File: src/rtl/npu_pkg.sv
// Shared NPU types, saturation limits and the saturating adder.
// DATA_WIDTH / ACC_WIDTH macros default to 8 / 32 when not supplied by the build.
`ifndef DATA_WIDTH
`define DATA_WIDTH 8
`endif
`ifndef ACC_WIDTH
`define ACC_WIDTH 32
`endif

package npu_pkg;

    localparam int unsigned DW = `DATA_WIDTH;
    localparam int unsigned AW = `ACC_WIDTH;

    typedef enum logic {
        ACCUM,
        OUTPUT
    } acc_state_t;

    localparam logic signed [AW-1:0] ACC_MAX = {1'b0, {(AW-1){1'b1}}};
    localparam logic signed [AW-1:0] ACC_MIN = {1'b1, {(AW-1){1'b0}}};

    // Activation limits expressed at accumulator width for direct comparison.
    localparam logic signed [AW-1:0] DATA_MAX_ACC = {{(AW-DW+1){1'b0}}, {(DW-1){1'b1}}};
    localparam logic signed [AW-1:0] DATA_MIN_ACC = {{(AW-DW+1){1'b1}}, {(DW-1){1'b0}}};
    localparam logic signed [DW-1:0] DATA_MAX = {1'b0, {(DW-1){1'b1}}};
    localparam logic signed [DW-1:0] DATA_MIN = {1'b1, {(DW-1){1'b0}}};

    typedef struct packed {
        logic signed [AW-1:0] sum;
        logic                 clamp;
    } sat_t;

    function automatic sat_t sat_add(input logic signed [AW-1:0] a,
                                     input logic signed [AW-1:0] b);
        logic signed [AW:0] s;
        sat_t res;
        s = {a[AW-1], a} + {b[AW-1], b};
        res.clamp = s[AW] ^ s[AW-1];
        if (!res.clamp)
            res.sum = s[AW-1:0];
        else if (s[AW])
            res.sum = ACC_MIN;
        else
            res.sum = ACC_MAX;
        return res;
    endfunction

endpackage

File: src/rtl/psum_accumulator_requantize.sv
// Combinational requantizer: round-half-up, arithmetic shift, saturate to DATA_WIDTH.
// Optional RELU_EN macro clamps negative accumulators to zero (not reported as a clamp).
module requantize
    import npu_pkg::*;
#(
    parameter int unsigned SHIFT = 8
) (
    input  logic signed [AW-1:0] acc,
    output logic signed [DW-1:0] data,
    output logic                 clamp
);

    logic signed [AW-1:0] v;
    logic signed [AW-1:0] r;
    logic signed [AW-1:0] sh;
    logic                 rclamp;

    always_comb begin
        v = acc;
`ifdef RELU_EN
        if (acc[AW-1])
            v = '0;
`endif
    end

    generate
        if (SHIFT > 0) begin : g_round
            localparam logic signed [AW-1:0] HALF = {{(AW-1){1'b0}}, 1'b1} << (SHIFT - 1);
            sat_t rs;
            assign rs     = sat_add(v, HALF);
            assign r      = rs.sum;
            assign rclamp = rs.clamp;
        end else begin : g_noround
            assign r      = v;
            assign rclamp = 1'b0;
        end
    endgenerate

    assign sh = r >>> SHIFT;

    always_comb begin
        data  = sh[DW-1:0];
        clamp = rclamp;
        if (sh > DATA_MAX_ACC) begin
            data  = DATA_MAX;
            clamp = 1'b1;
        end else if (sh < DATA_MIN_ACC) begin
            data  = DATA_MIN;
            clamp = 1'b1;
        end
    end

endmodule

File: src/rtl/psum_accumulator.sv
// Accumulates NUM_TILES partial sums onto a bias and emits a requantized activation.
// Optional feature macro: RELU_EN (handled inside requantize).
module psum_accumulator
    import npu_pkg::*;
#(
    parameter int unsigned NUM_TILES = 4,
    parameter int unsigned SHIFT     = 8
) (
    input  logic                 clk,
    input  logic                 rst,
    input  logic                 in_valid,
    output logic                 in_ready,
    input  logic signed [AW-1:0] in_psum,
    input  logic signed [AW-1:0] bias,
    output logic                 out_valid,
    input  logic                 out_ready,
    output logic signed [DW-1:0] out_data,
    output logic                 out_ovf
);

    localparam logic [15:0] LAST = 16'(NUM_TILES - 1);

    acc_state_t           state, state_next;
    logic [15:0]          cnt;
    logic signed [AW-1:0] acc;
    logic                 ovf_r;

    logic                 accept;
    logic                 last;
    logic signed [AW-1:0] base;
    sat_t                 add;
    logic                 ovf_sum;
    logic signed [DW-1:0] rq_data;
    logic                 rq_clamp;

    assign in_ready  = (state == ACCUM) | out_ready;
    assign out_valid = (state == OUTPUT);
    assign accept    = in_valid & in_ready;
    assign last      = (cnt == LAST);

    // cnt is always 0 in OUTPUT, so an accept there naturally loads the bias.
    always_comb begin
        base    = (cnt == '0) ? bias : acc;
        add     = sat_add(base, in_psum);
        ovf_sum = ((cnt == '0) ? 1'b0 : ovf_r) | add.clamp;
    end

    requantize #(.SHIFT(SHIFT)) u_requantize (
        .acc   (add.sum),
        .data  (rq_data),
        .clamp (rq_clamp)
    );

    always_comb begin
        state_next = state;
        case (state)
            ACCUM: begin
                if (accept && last)
                    state_next = OUTPUT;
            end
            OUTPUT: begin
                if (out_ready)
                    state_next = (accept && last) ? OUTPUT : ACCUM;
            end
            default: state_next = ACCUM;
        endcase
    end

    always_ff @(posedge clk) begin
        if (rst)
            state <= ACCUM;
        else
            state <= state_next;
    end

    always_ff @(posedge clk) begin
        if (rst) begin
            cnt      <= '0;
            acc      <= '0;
            ovf_r    <= 1'b0;
            out_data <= '0;
            out_ovf  <= 1'b0;
        end else if (accept) begin
            acc   <= add.sum;
            ovf_r <= ovf_sum;
            if (last) begin
                cnt      <= '0;
                out_data <= rq_data;
                out_ovf  <= ovf_sum | rq_clamp;
            end else begin
                cnt <= cnt + 16'd1;
            end
        end
    end

endmodule

File: config.mk
export PLATFORM = ihp-sg13g2
export DESIGN_NAME = psum_accumulator
export DESIGN_NICKNAME = d
export VERILOG_FILES = /design/src/rtl/npu_pkg.sv /design/src/rtl/psum_accumulator_requantize.sv /design/src/rtl/psum_accumulator.sv
export SDC_FILE = /design/constraint.sdc
export NUM_CORES = 1
export LEC_CHECK = 0
export ABC_AREA = 1
export BUFFER_PORTS_ARGS = -buffer_cell sg13g2_buf_2
export CELL_PAD_IN_SITES_DETAIL_PLACEMENT = 1
export CELL_PAD_IN_SITES_GLOBAL_PLACEMENT = 2
export CORE_ASPECT_RATIO = 0.75
export CORE_MARGIN = 25
export CORE_UTILIZATION = 25
export DETAILED_ROUTE_END_ITERATION = 8
export PLACE_DENSITY = 0.68
export SYNTH_ARGS = -nofsm -noshare
export SYNTH_HDL_FRONTEND = slang
export SYNTH_SLANG_ARGS = --single-unit
File: constraint.sdc
create_clock -name clk -period 6.55 [get_ports clk]
set_clock_uncertainty 0.2 [all_clocks]
set_input_delay 0 -clock clk [delete_from_list [all_inputs] [get_ports clk]]
set_output_delay 0 -clock clk [all_outputs]
set_load 0.1 [all_outputs]
==> impl_metrics.yaml, run 1 <==
synthesis:
  synthXorXnorAreaFrac_pct: 5.28
  synth_area_um2: 8800
  synth.area.mux_share_pct: 0
  avgSynthCellArea_um2: 11.7
  ys_ff_latch: 59
  synth_compound_area_share_pct: 17.6
  ys_types: 32
  synthCells: 752
  synth-simple-area-share_pct: 34.5
  synth_comb_area_leader: "simple AND/OR/NAND/NOR gates"
  synth_warnings: 1
  ys_seq_area_share_pct: 32.8
power_and_ir_drop:
  power_switching_mw: 0.388
  comb_power_share_pct: 27.8
  leakage_nw: 1400
  power.share.clock_pct: 35.5
  seq_power_share_pct: 36.7
  power_mw: 1.44
  swShare_pct: 26.9
  ir_drop_uv: 3960
  internal_power_mw: 1.05
  power_density_nw_per_um2: 127
finish:
  nets: 1021
  final_area_um2: 11400
  area_growth_pct: 29.0
  drive_gt1_share_pct: 14.0
  fillCellCount: 2613
  num_antenna_cells: 0
detailed_routing:
  ant_nets: 0
  routedWlPerCell_um: 22.3
  wl_metal4_um: 21
  drt_wl_total_mm: 21.4
  drc: 0
  dr.first_iter.drc_count: 171
  wl_metal3_mm: 10.8
  first_pass_iters: 4
  vias_per_cell: 5.22
  metal2_length_mm: 10.6
  num_vias: 4994
sta:
  drv_fanout: 1
  fmax_mhz: 180
  fin_crit_sh_pct: 84.8
  report.final.setup_viol: 0
  setup_slack_ps: 995
  relSlewSlack_pct: 85.8
  period_minus_slack_ps: 5550
  hold_ws_ps: 2.85
  tightest_slew_ps: 355
  fin_tns_setup_ps: 0
  slew_viol_final: 0
  hold_viol_final: 0
  rsz0062_at_grt: "false"
setup_path:
  cp_top_family: "simple AND/OR/NAND/NOR gates"
  crit_top_cell: "nand3_1"
  slowest_stage: "dlygate4sd3_1"
  endpoint_kind: "flop"
  cp_max_fo: 8
  crit_arrival_ps: 5520
  max_stage_delay_ps: 410
  critPathLaunchType: "flop"
  crit_buf_inv: 4
  required_ps: 6520
  worstSetupPathType: "reg -> reg"
floorplanning:
  dieArea_um2: 56700
  core_area_um2: 34300
  n_tap_cell: 0
  ioPinCount: 79
  rows: 42
  die_y_um: 212
  start_util_pct: 25.7
  die_x_um: 267
placed_design:
  dp_hpwl_mm: 17.6
  routabilityCongestion: 0.488
  portBuffers: 78
  placed_area_um2: 9940
  pre_cts_slack_ps: 1200
clock_network:
  clk_pin_slew_ps: 30
  clk_latency_ps: 300
  cts_buffer_depth: 2
  cts_inserted_buffers: 17
  cts-root-buf: "buf_8"
  cts_sinks: 59
  cts_tree: "done"
  htree_num_levels: 4
  ctsResizeCount: 0
global_route:
  grt_first_pass_wirelength_mm: 34.3
  grt_overflow: 0
  antenna_found_initial: 0
  grt_pass1_vias: 5725
  grt_max_degree: 17
  grt.total_usage_pct: 5.11
flow_run:
  max_cap_violations: 0
min_path:
  min_path_type: "in -> reg"
status:
  outcome: "finished, violations left"
  violations: "fanout limit"
[repair_timing]
item | 4_1_cts | 5_1_grt
setup buffers | 0 | 0
endpoints found under the hold margin | 41 | 0
hold buffers | 39 | 0
setup endpoints to repair | 0 | 0
[cells by family (layout without fill, tap and decap cells)]
logic type	Yosys count	after routing
other	1	59
DFF	59	59
xor gates and xnor gates	32	32
buffers and inverters	139	285
AOI/OAI and AO/OA	151	151
and+or+nand+nor	370	370
[final cells by class]
class | instances | area (um^2) | share of cell area, %
Multi-Input combinational cell | 553 | 5050 | 44.5
Sequential cell | 59 | 2890 | 25.5
Timing Repair Buffer | 151 | 1590 | 14.0
Clock buffer | 17 | 749 | 6.60
Inverter | 112 | 617 | 5.43
Tie cell | 59 | 428 | 3.77
Clock inverter | 5 | 27.2 | 0.240
[worst register-to-register path, delay by kind of cell, from the launching register on]
kind	cells	stage delay, ps
buffers and inverters	4	930
AO/OA/AOI/OAI	2	250
AND/OR/NAND/NOR	35	3730
XOR/XNOR	1	130
flip-flops	1	190
[per-layer routing]
layer,share of wire [%],up-vias,track usage (%)
Metal1,-,2803,-
Metal2,49,2183,11.2
Metal3,50,8,9.42
Metal4,0.098,0,0
Metal5,0,-,0
[metrics by stage]
step | instances | util, %
after floorplan | 810 | -
after global placement | 895 | 29.0
after detailed placement | 895 | 29.0
after CTS | 956 | 33.1
after global routing | 956 | 33.1
final | 956 | 33.1
[state kept, by name, summed over array words and instances, names as in the netlist]
signal / count
acc: 32
out_ovf: 1
out_valid: 1
out_data: 8
cnt: 16
ovf_r: 1
[path summary, 6_finish.rpt]
check	endpoint	from	slack, ps	depth (start not counted)
setup / recovery	out_data[0]	cnt[5]	1000	42
hold reg to reg	cnt[15]	cnt[15]	90	1
hold / removal	acc[16]	in_psum[16]	3	7
setup reg to reg	out_data[0]	cnt[5]	1000	42
[layout by cell type (no fill, tap or decap), drive strengths merged, types with 2 or more instances in the layout]
| master | Yosys | final |
|---|---|---|
| a21o | 4 | 4 |
| a21oi | 48 | 48 |
| a221oi | 23 | 23 |
| and3 | 3 | 3 |
| buf | 27 | 129 |
| dfrbpq | 59 | 59 |
| dlygate4sd3 | 0 | 39 |
| inv | 112 | 117 |
| nand2 | 173 | 173 |
| nand2b | 37 | 37 |
| nand3 | 28 | 28 |
| nand3b | 2 | 2 |
| nand4 | 7 | 7 |
| nor2 | 86 | 86 |
| nor2b | 9 | 9 |
| nor3 | 22 | 22 |
| o21ai | 76 | 76 |
| or2 | 2 | 2 |
| tiehi | 1 | 59 |
| xnor2 | 22 | 22 |
| xor2 | 10 | 10 |
[cells in the mapped netlist (all sizes together)]
cell type / number / area [um^2]
a21o: 4 / 50.8
a21oi: 48 / 479
a221oi: 23 / 334
and2: 1 / 9.07
and3: 3 / 38.1
buf: 27 / 234
dfrbpq: 59 / 2890
inv: 112 / 617
nand2: 173 / 1300
nand2b: 37 / 341
nand3: 28 / 254
nand3b: 2 / 25.4
nand4: 7 / 76.2
nor2: 86 / 664
nor2b: 9 / 85.3
nor3: 22 / 221
o21ai: 76 / 689
or2: 2 / 18.1
tiehi: 1 / 7.26
xnor2: 22 / 319
xor2: 10 / 145
[power by group through the flow]
stage	clock network [mW]	registers, mW	logic, mW
global route	0.536	0.531	0.459
floorplan	0	0.535	0.281
finish	0.512	0.530	0.401
global placement	0	0.534	0.373
detailed placement	0	0.534	0.370
CTS	0.520	0.530	0.405
Note: power is estimated with default switching activity, not from simulation.
==> run 2, diff against run 1 <==
Settings changed: PLACE_DENSITY 0.68 to 0.7.
Clock period 6.55 ns to 4.9 ns, I/O delays scaled along.
==> run 2 against run 1 <==
Count of clock-buffer cells in the layout is the same; worst hold slack worse by 4.8 ps; the run ends with hold timing, fanout limit unresolved; critical path depth is 1 higher; non-clock buffer count increased by 44; sequential share of layout area decreased by 0.85 points; worst setup slack got worse by 830 ps; routed wire length is 3.2% higher; global-route usage grew 0.065 points; sequential power is 34% higher; register-to-register slack worse by 830 ps; critical path type unchanged; highest routed layer unchanged; largest power group unchanged; first-iteration DRC count rose by 8.8%.
==> impl_metrics.yaml, run 2 (synthesis results as in run 1) <==
clock_network:
  cts_inserted_buffers: 17
  cts-root-buf: "buf_8"
  htree_num_levels: 4
  cts_buffer_depth: 2
  clk_pin_slew_ps: 30
  clk_latency_ps: 300
  cts_sinks: 59
  cts_tree: "done"
floorplanning:
  ioPinCount: 79
  rows: 42
  start_util_pct: 25.7
  die_x_um: 267
  die_y_um: 212
  core_area_um2: 34300
  dieArea_um2: 56700
  n_tap_cell: 0
detailed_routing:
  dr.first_iter.drc_count: 186
  ant_nets: 0
  wl_metal4_um: 174
  num_vias: 5209
  wl_metal3_mm: 10.9
  routedWlPerCell_um: 22.0
  vias_per_cell: 5.21
  metal2_length_mm: 10.9
  drc: 0
  first_pass_iters: 4
  drt_wl_total_mm: 22.0
finish:
  final_cell_mix: "nand2_1, inv_1, buf_2"
  largest_register_ffs: 32
  final_common_cell: "nand2_1"
  finalNonFillerCells: 1000
  drive_gt1_share_pct: 15.9
  area_growth_pct: 34.2
  num_antenna_cells: 0
  reg_top3: "acc: 32 flops, cnt: 16 flops, out_data: 8 flops"
  top_register: "acc"
  nets: 1065
  fin_util_pct: 34.4
status:
  outcome: "finished, violations left"
  violations: "hold timing, fanout limit"
placed_design:
  placed_cells: 904
  dp_hpwl_mm: 17.8
  portBuffers: 78
  pre_cts_slack_ps: -55.9
  routabilityCongestion: 0.488
sta:
  drv_fanout: 1
  tightest_slew_ps: 287
  setup_slack_ps: 166
  hold_ws_ps: -1.91
  relSlewSlack_pct: 88.5
  report.final.setup_viol: 0
  period_minus_slack_ps: 4730
  fmax_mhz: 211
  fin_crit_sh_pct: 96.6
  fin_tns_setup_ps: 0
  slew_viol_final: 0
  hold_viol_final: 1
  rsz0062_at_grt: "true"
min_path:
  min_path_type: "in -> reg"
  hp-start: "bias[17]"
setup_path:
  cp_max_fo: 8
  max_stage_delay_ps: 190
  worstSetupPathType: "reg -> reg"
  crit_top_cell: "nand2_2"
  slowest_stage: "dfrbpq_1"
  required_ps: 4870
  r2r-start: "cnt[3]"
  endpoint_kind: "flop"
  startpoint: "cnt[3]"
  crit_arrival_ps: 4710
  critPathLaunchType: "flop"
global_route:
  antenna_found_initial: 0
  grt.total_usage_pct: 5.18
  grt_max_degree: 17
  grt_overflow: 0
  grt_first_pass_wirelength_mm: 34.5
  grt_pass1_vias: 5763
power_and_ir_drop:
  leakage_nw: 1370
  ir_drop_uv: 4320
  power_density_nw_per_um2: 166
flow_run:
  max_cap_violations: 0
[run 2: worst max-delay path: cells and delay by family, from the launching register on]
| family | cells | cell delay, ps |
|---|---|---|
| compound gates | 3 | 300 |
| xor+xnor | 1 | 140 |
| buf+inv | 4 | 460 |
| flops | 1 | 190 |
| simple gates | 35 | 3330 |
[run 2: path summary, 6_finish.rpt]
path	endpoint	slack (ps)	cells past startpoint
max	out_data[4]	170	43
min	acc[17]	-2	7
max reg2reg	out_data[4]	170	43
min reg2reg	cnt[2]	100	2
[run 2: cell type report]
class	count	area [um^2]
clock inverter	5	27.2
inverter	112	617
fill	2661	22500
sequential	59	2900
tie	59	428
clock buffer	17	749
timing repair buffer	195	1990
multi-input combinational	553	5090
[run 2: routing by layer]
layer / share of wire [%] / track usage (%)
Metal2: 50 / 11.4
Metal3: 50 / 9.50
Metal4: 0.79 / 0
Metal5: 0 / 0
[run 2: through the flow]
stage	total power [mW]	instance area (um^2)
5_1_grt	2.08	11800
3_5_place_dp	1.21	10000
2_1_floorplan	1.09	9220
3_3_place_gp	1.22	10000
6_report	1.96	11800
4_1_cts	1.96	11600
[run 2: repair_timing]
| item | in CTS | in global routing |
|---|---|---|
| endpoints found under the hold margin | 49 | 0 |
| cloned | 0 | 0 |
| resized for setup | 1 | 23 |
| hold buffers | 44 | 0 |
| pin swaps | 2 | 22 |
| setup buffers | 5 | 25 |
| setup endpoints to repair | 8 | 12 |
[run 2: power breakdown]
group          total, mW  internal [mW]  switching [mW]
logic              0.567          0.239           0.328
registers          0.708          0.700         0.00831
clock network      0.684          0.491           0.192
total               1.96           1.43           0.528
==> run 3, diff against run 2 <==
Settings changed: CORE_ASPECT_RATIO 0.75 to default, CORE_MARGIN 25 to default.
==> run 3 against run 2 <==
Worst setup slack better by 65 ps; the flow finishes with violations (fanout limit); sequential share of layout area fell by 0.31 points; count of clock-buffer cells in the layout did not move; via count increased by 0.56%; sequential power is essentially flat.
==> impl_metrics.yaml, run 3 (synthesis results as in run 1) <==
finish:
  largest_register_ffs: 32
  reg_top3: "acc: 32 flops, cnt: 16 flops, out_data: 8 flops"
  fin_util_pct: 34.5
  nets: 1074
  finalNonFillerCells: 1009
  top_register: "acc"
  final_cell_mix: "nand2_1, inv_1, buf_2"
  drive_gt1_share_pct: 16.8
  num_antenna_cells: 0
  final_common_cell: "nand2_1"
  area_growth_pct: 35.9
detailed_routing:
  vias_per_cell: 5.19
  drc: 0
  drt_wl_total_mm: 21.7
  first_pass_iters: 4
  ant_nets: 0
  num_vias: 5238
  dr.first_iter.drc_count: 147
  routedWlPerCell_um: 21.5
global_route:
  grt_overflow: 0
  grt_pass1_vias: 5688
  grt_max_degree: 17
  grt_first_pass_wirelength_mm: 34.0
  antenna_found_initial: 0
  grt.total_usage_pct: 5.92
setup_path:
  critPathLaunchType: "flop"
  reg2reg_to: "out_ovf"
  worstSetupPathType: "reg -> reg"
  rrSetupSlack_ps: 230
  max_stage_delay_ps: 380
  endpoint_kind: "flop"
  crit_top_cell: "nand2_2"
  r2r_cells: 41
  required_ps: 4880
  crit_arrival_ps: 4650
  r2r-start: "cnt[7]"
  cp_max_fo: 8
  crit_buf_inv: 8
  cp_top_family: "simple AND/OR/NAND/NOR gates"
  slowest_stage: "dlygate4sd3_1"
clock_network:
  htree_num_levels: 4
  cts-root-buf: "buf_8"
  cts_inserted_buffers: 17
  clk_pin_slew_ps: 30
  clk_latency_ps: 300
  cts_buffer_depth: 2
  cts_sinks: 59
  cts_tree: "done"
sta:
  hold_viol_final: 0
  period_minus_slack_ps: 4670
  drv_fanout: 1
  rsz0062_at_grt: "true"
  hold_ws_ps: 1.08
  fin_tns_setup_ps: 0
  fin_crit_sh_pct: 95.3
  tightest_slew_ps: 300
  slew_viol_final: 0
  relSlewSlack_pct: 88.0
  fmax_mhz: 214
  report.final.setup_viol: 0
min_path:
  hp-start: "in_psum[10]"
  hold_end: "acc[10]"
  min_path_type: "in -> reg"
  holdPathStages: 8
placed_design:
  routabilityCongestion: 0.465
  portBuffers: 78
  placed_cells: 902
  dp_hpwl_mm: 17.1
flow_run:
  max_cap_violations: 0
power_and_ir_drop:
  leakage_nw: 1390
  power_density_nw_per_um2: 166
  power_mw: 1.98
  ir_drop_uv: 2920
floorplanning:
  die_y_um: 223
  dieArea_um2: 49600
  rows: 49
  ioPinCount: 79
  die_x_um: 223
  core_area_um2: 34700
  n_tap_cell: 0
  start_util_pct: 25.4
status:
  outcome: "finished, violations left"
  violations: "fanout limit"
[run 3: changes by cell type in the layout (fill, tap and decap cells not counted), sizes merged]
cell / change
buf: +6
dlygate4sd3: +3
[run 3: stage by stage]
step	area [um^2]	setup slack (ps)
after floorplan	9220	862
after global placement	10000	29.4
after detailed placement	10000	-79.9
after CTS	11600	13.5
after global routing	12000	-146
final	12000	231
[run 3: metal layers]
layer   vias up  share of wire [%]  track usage [%]  wire length [um]
Metal3       14                 45             9.91              9740
Metal2     2310                 55             14.2             11800
Metal1     2914                  -                -                 -
Metal4        0               0.57                0               124
Metal5        -                  0                0                 0
[run 3: repair_timing]
item,4_1_cts,5_1_grt
hold buffers,47,0
endpoints found under the hold margin,43,0
setup endpoints to repair,8,9
setup buffers,3,35
resized for setup,1,35
pin swaps,2,16
[run 3: how the worst max path moves through the flow]
stage            from  cells after the start     endpoint  slack (ps)
2_1_floorplan  cnt[3]                     43      out_ovf         860
3_3_place_gp   cnt[5]                     42  out_data[0]          30
3_5_place_dp   cnt[5]                     46  out_data[2]         -80
4_1_cts        cnt[3]                     47      out_ovf          10
5_1_grt        cnt[3]                     42      out_ovf        -150
6_report       cnt[7]                     41      out_ovf         230
[run 3: area by class of cell]
class	instances	area (um^2)
fill	2676	22700
multi-input combinational	553	5130
clock inverter	5	27.2
clock buffer	17	749
inverter	112	617
tie	59	428
timing repair buffer	204	2100
sequential	59	2910
[run 3: worst min-delay path, delay by kind of cell]
kind	cells	cell delay [ps]
simple gates	3	170
buf+inv	3	160
xor+xnor	1	70
compound gates	1	70
[run 3: where the power goes]
group	internal [mW]	switching (mW)	total (mW)
registers	0.700	0.00872	0.708
logic	0.253	0.334	0.587
clock network	0.491	0.192	0.684
total	1.44	0.535	1.98
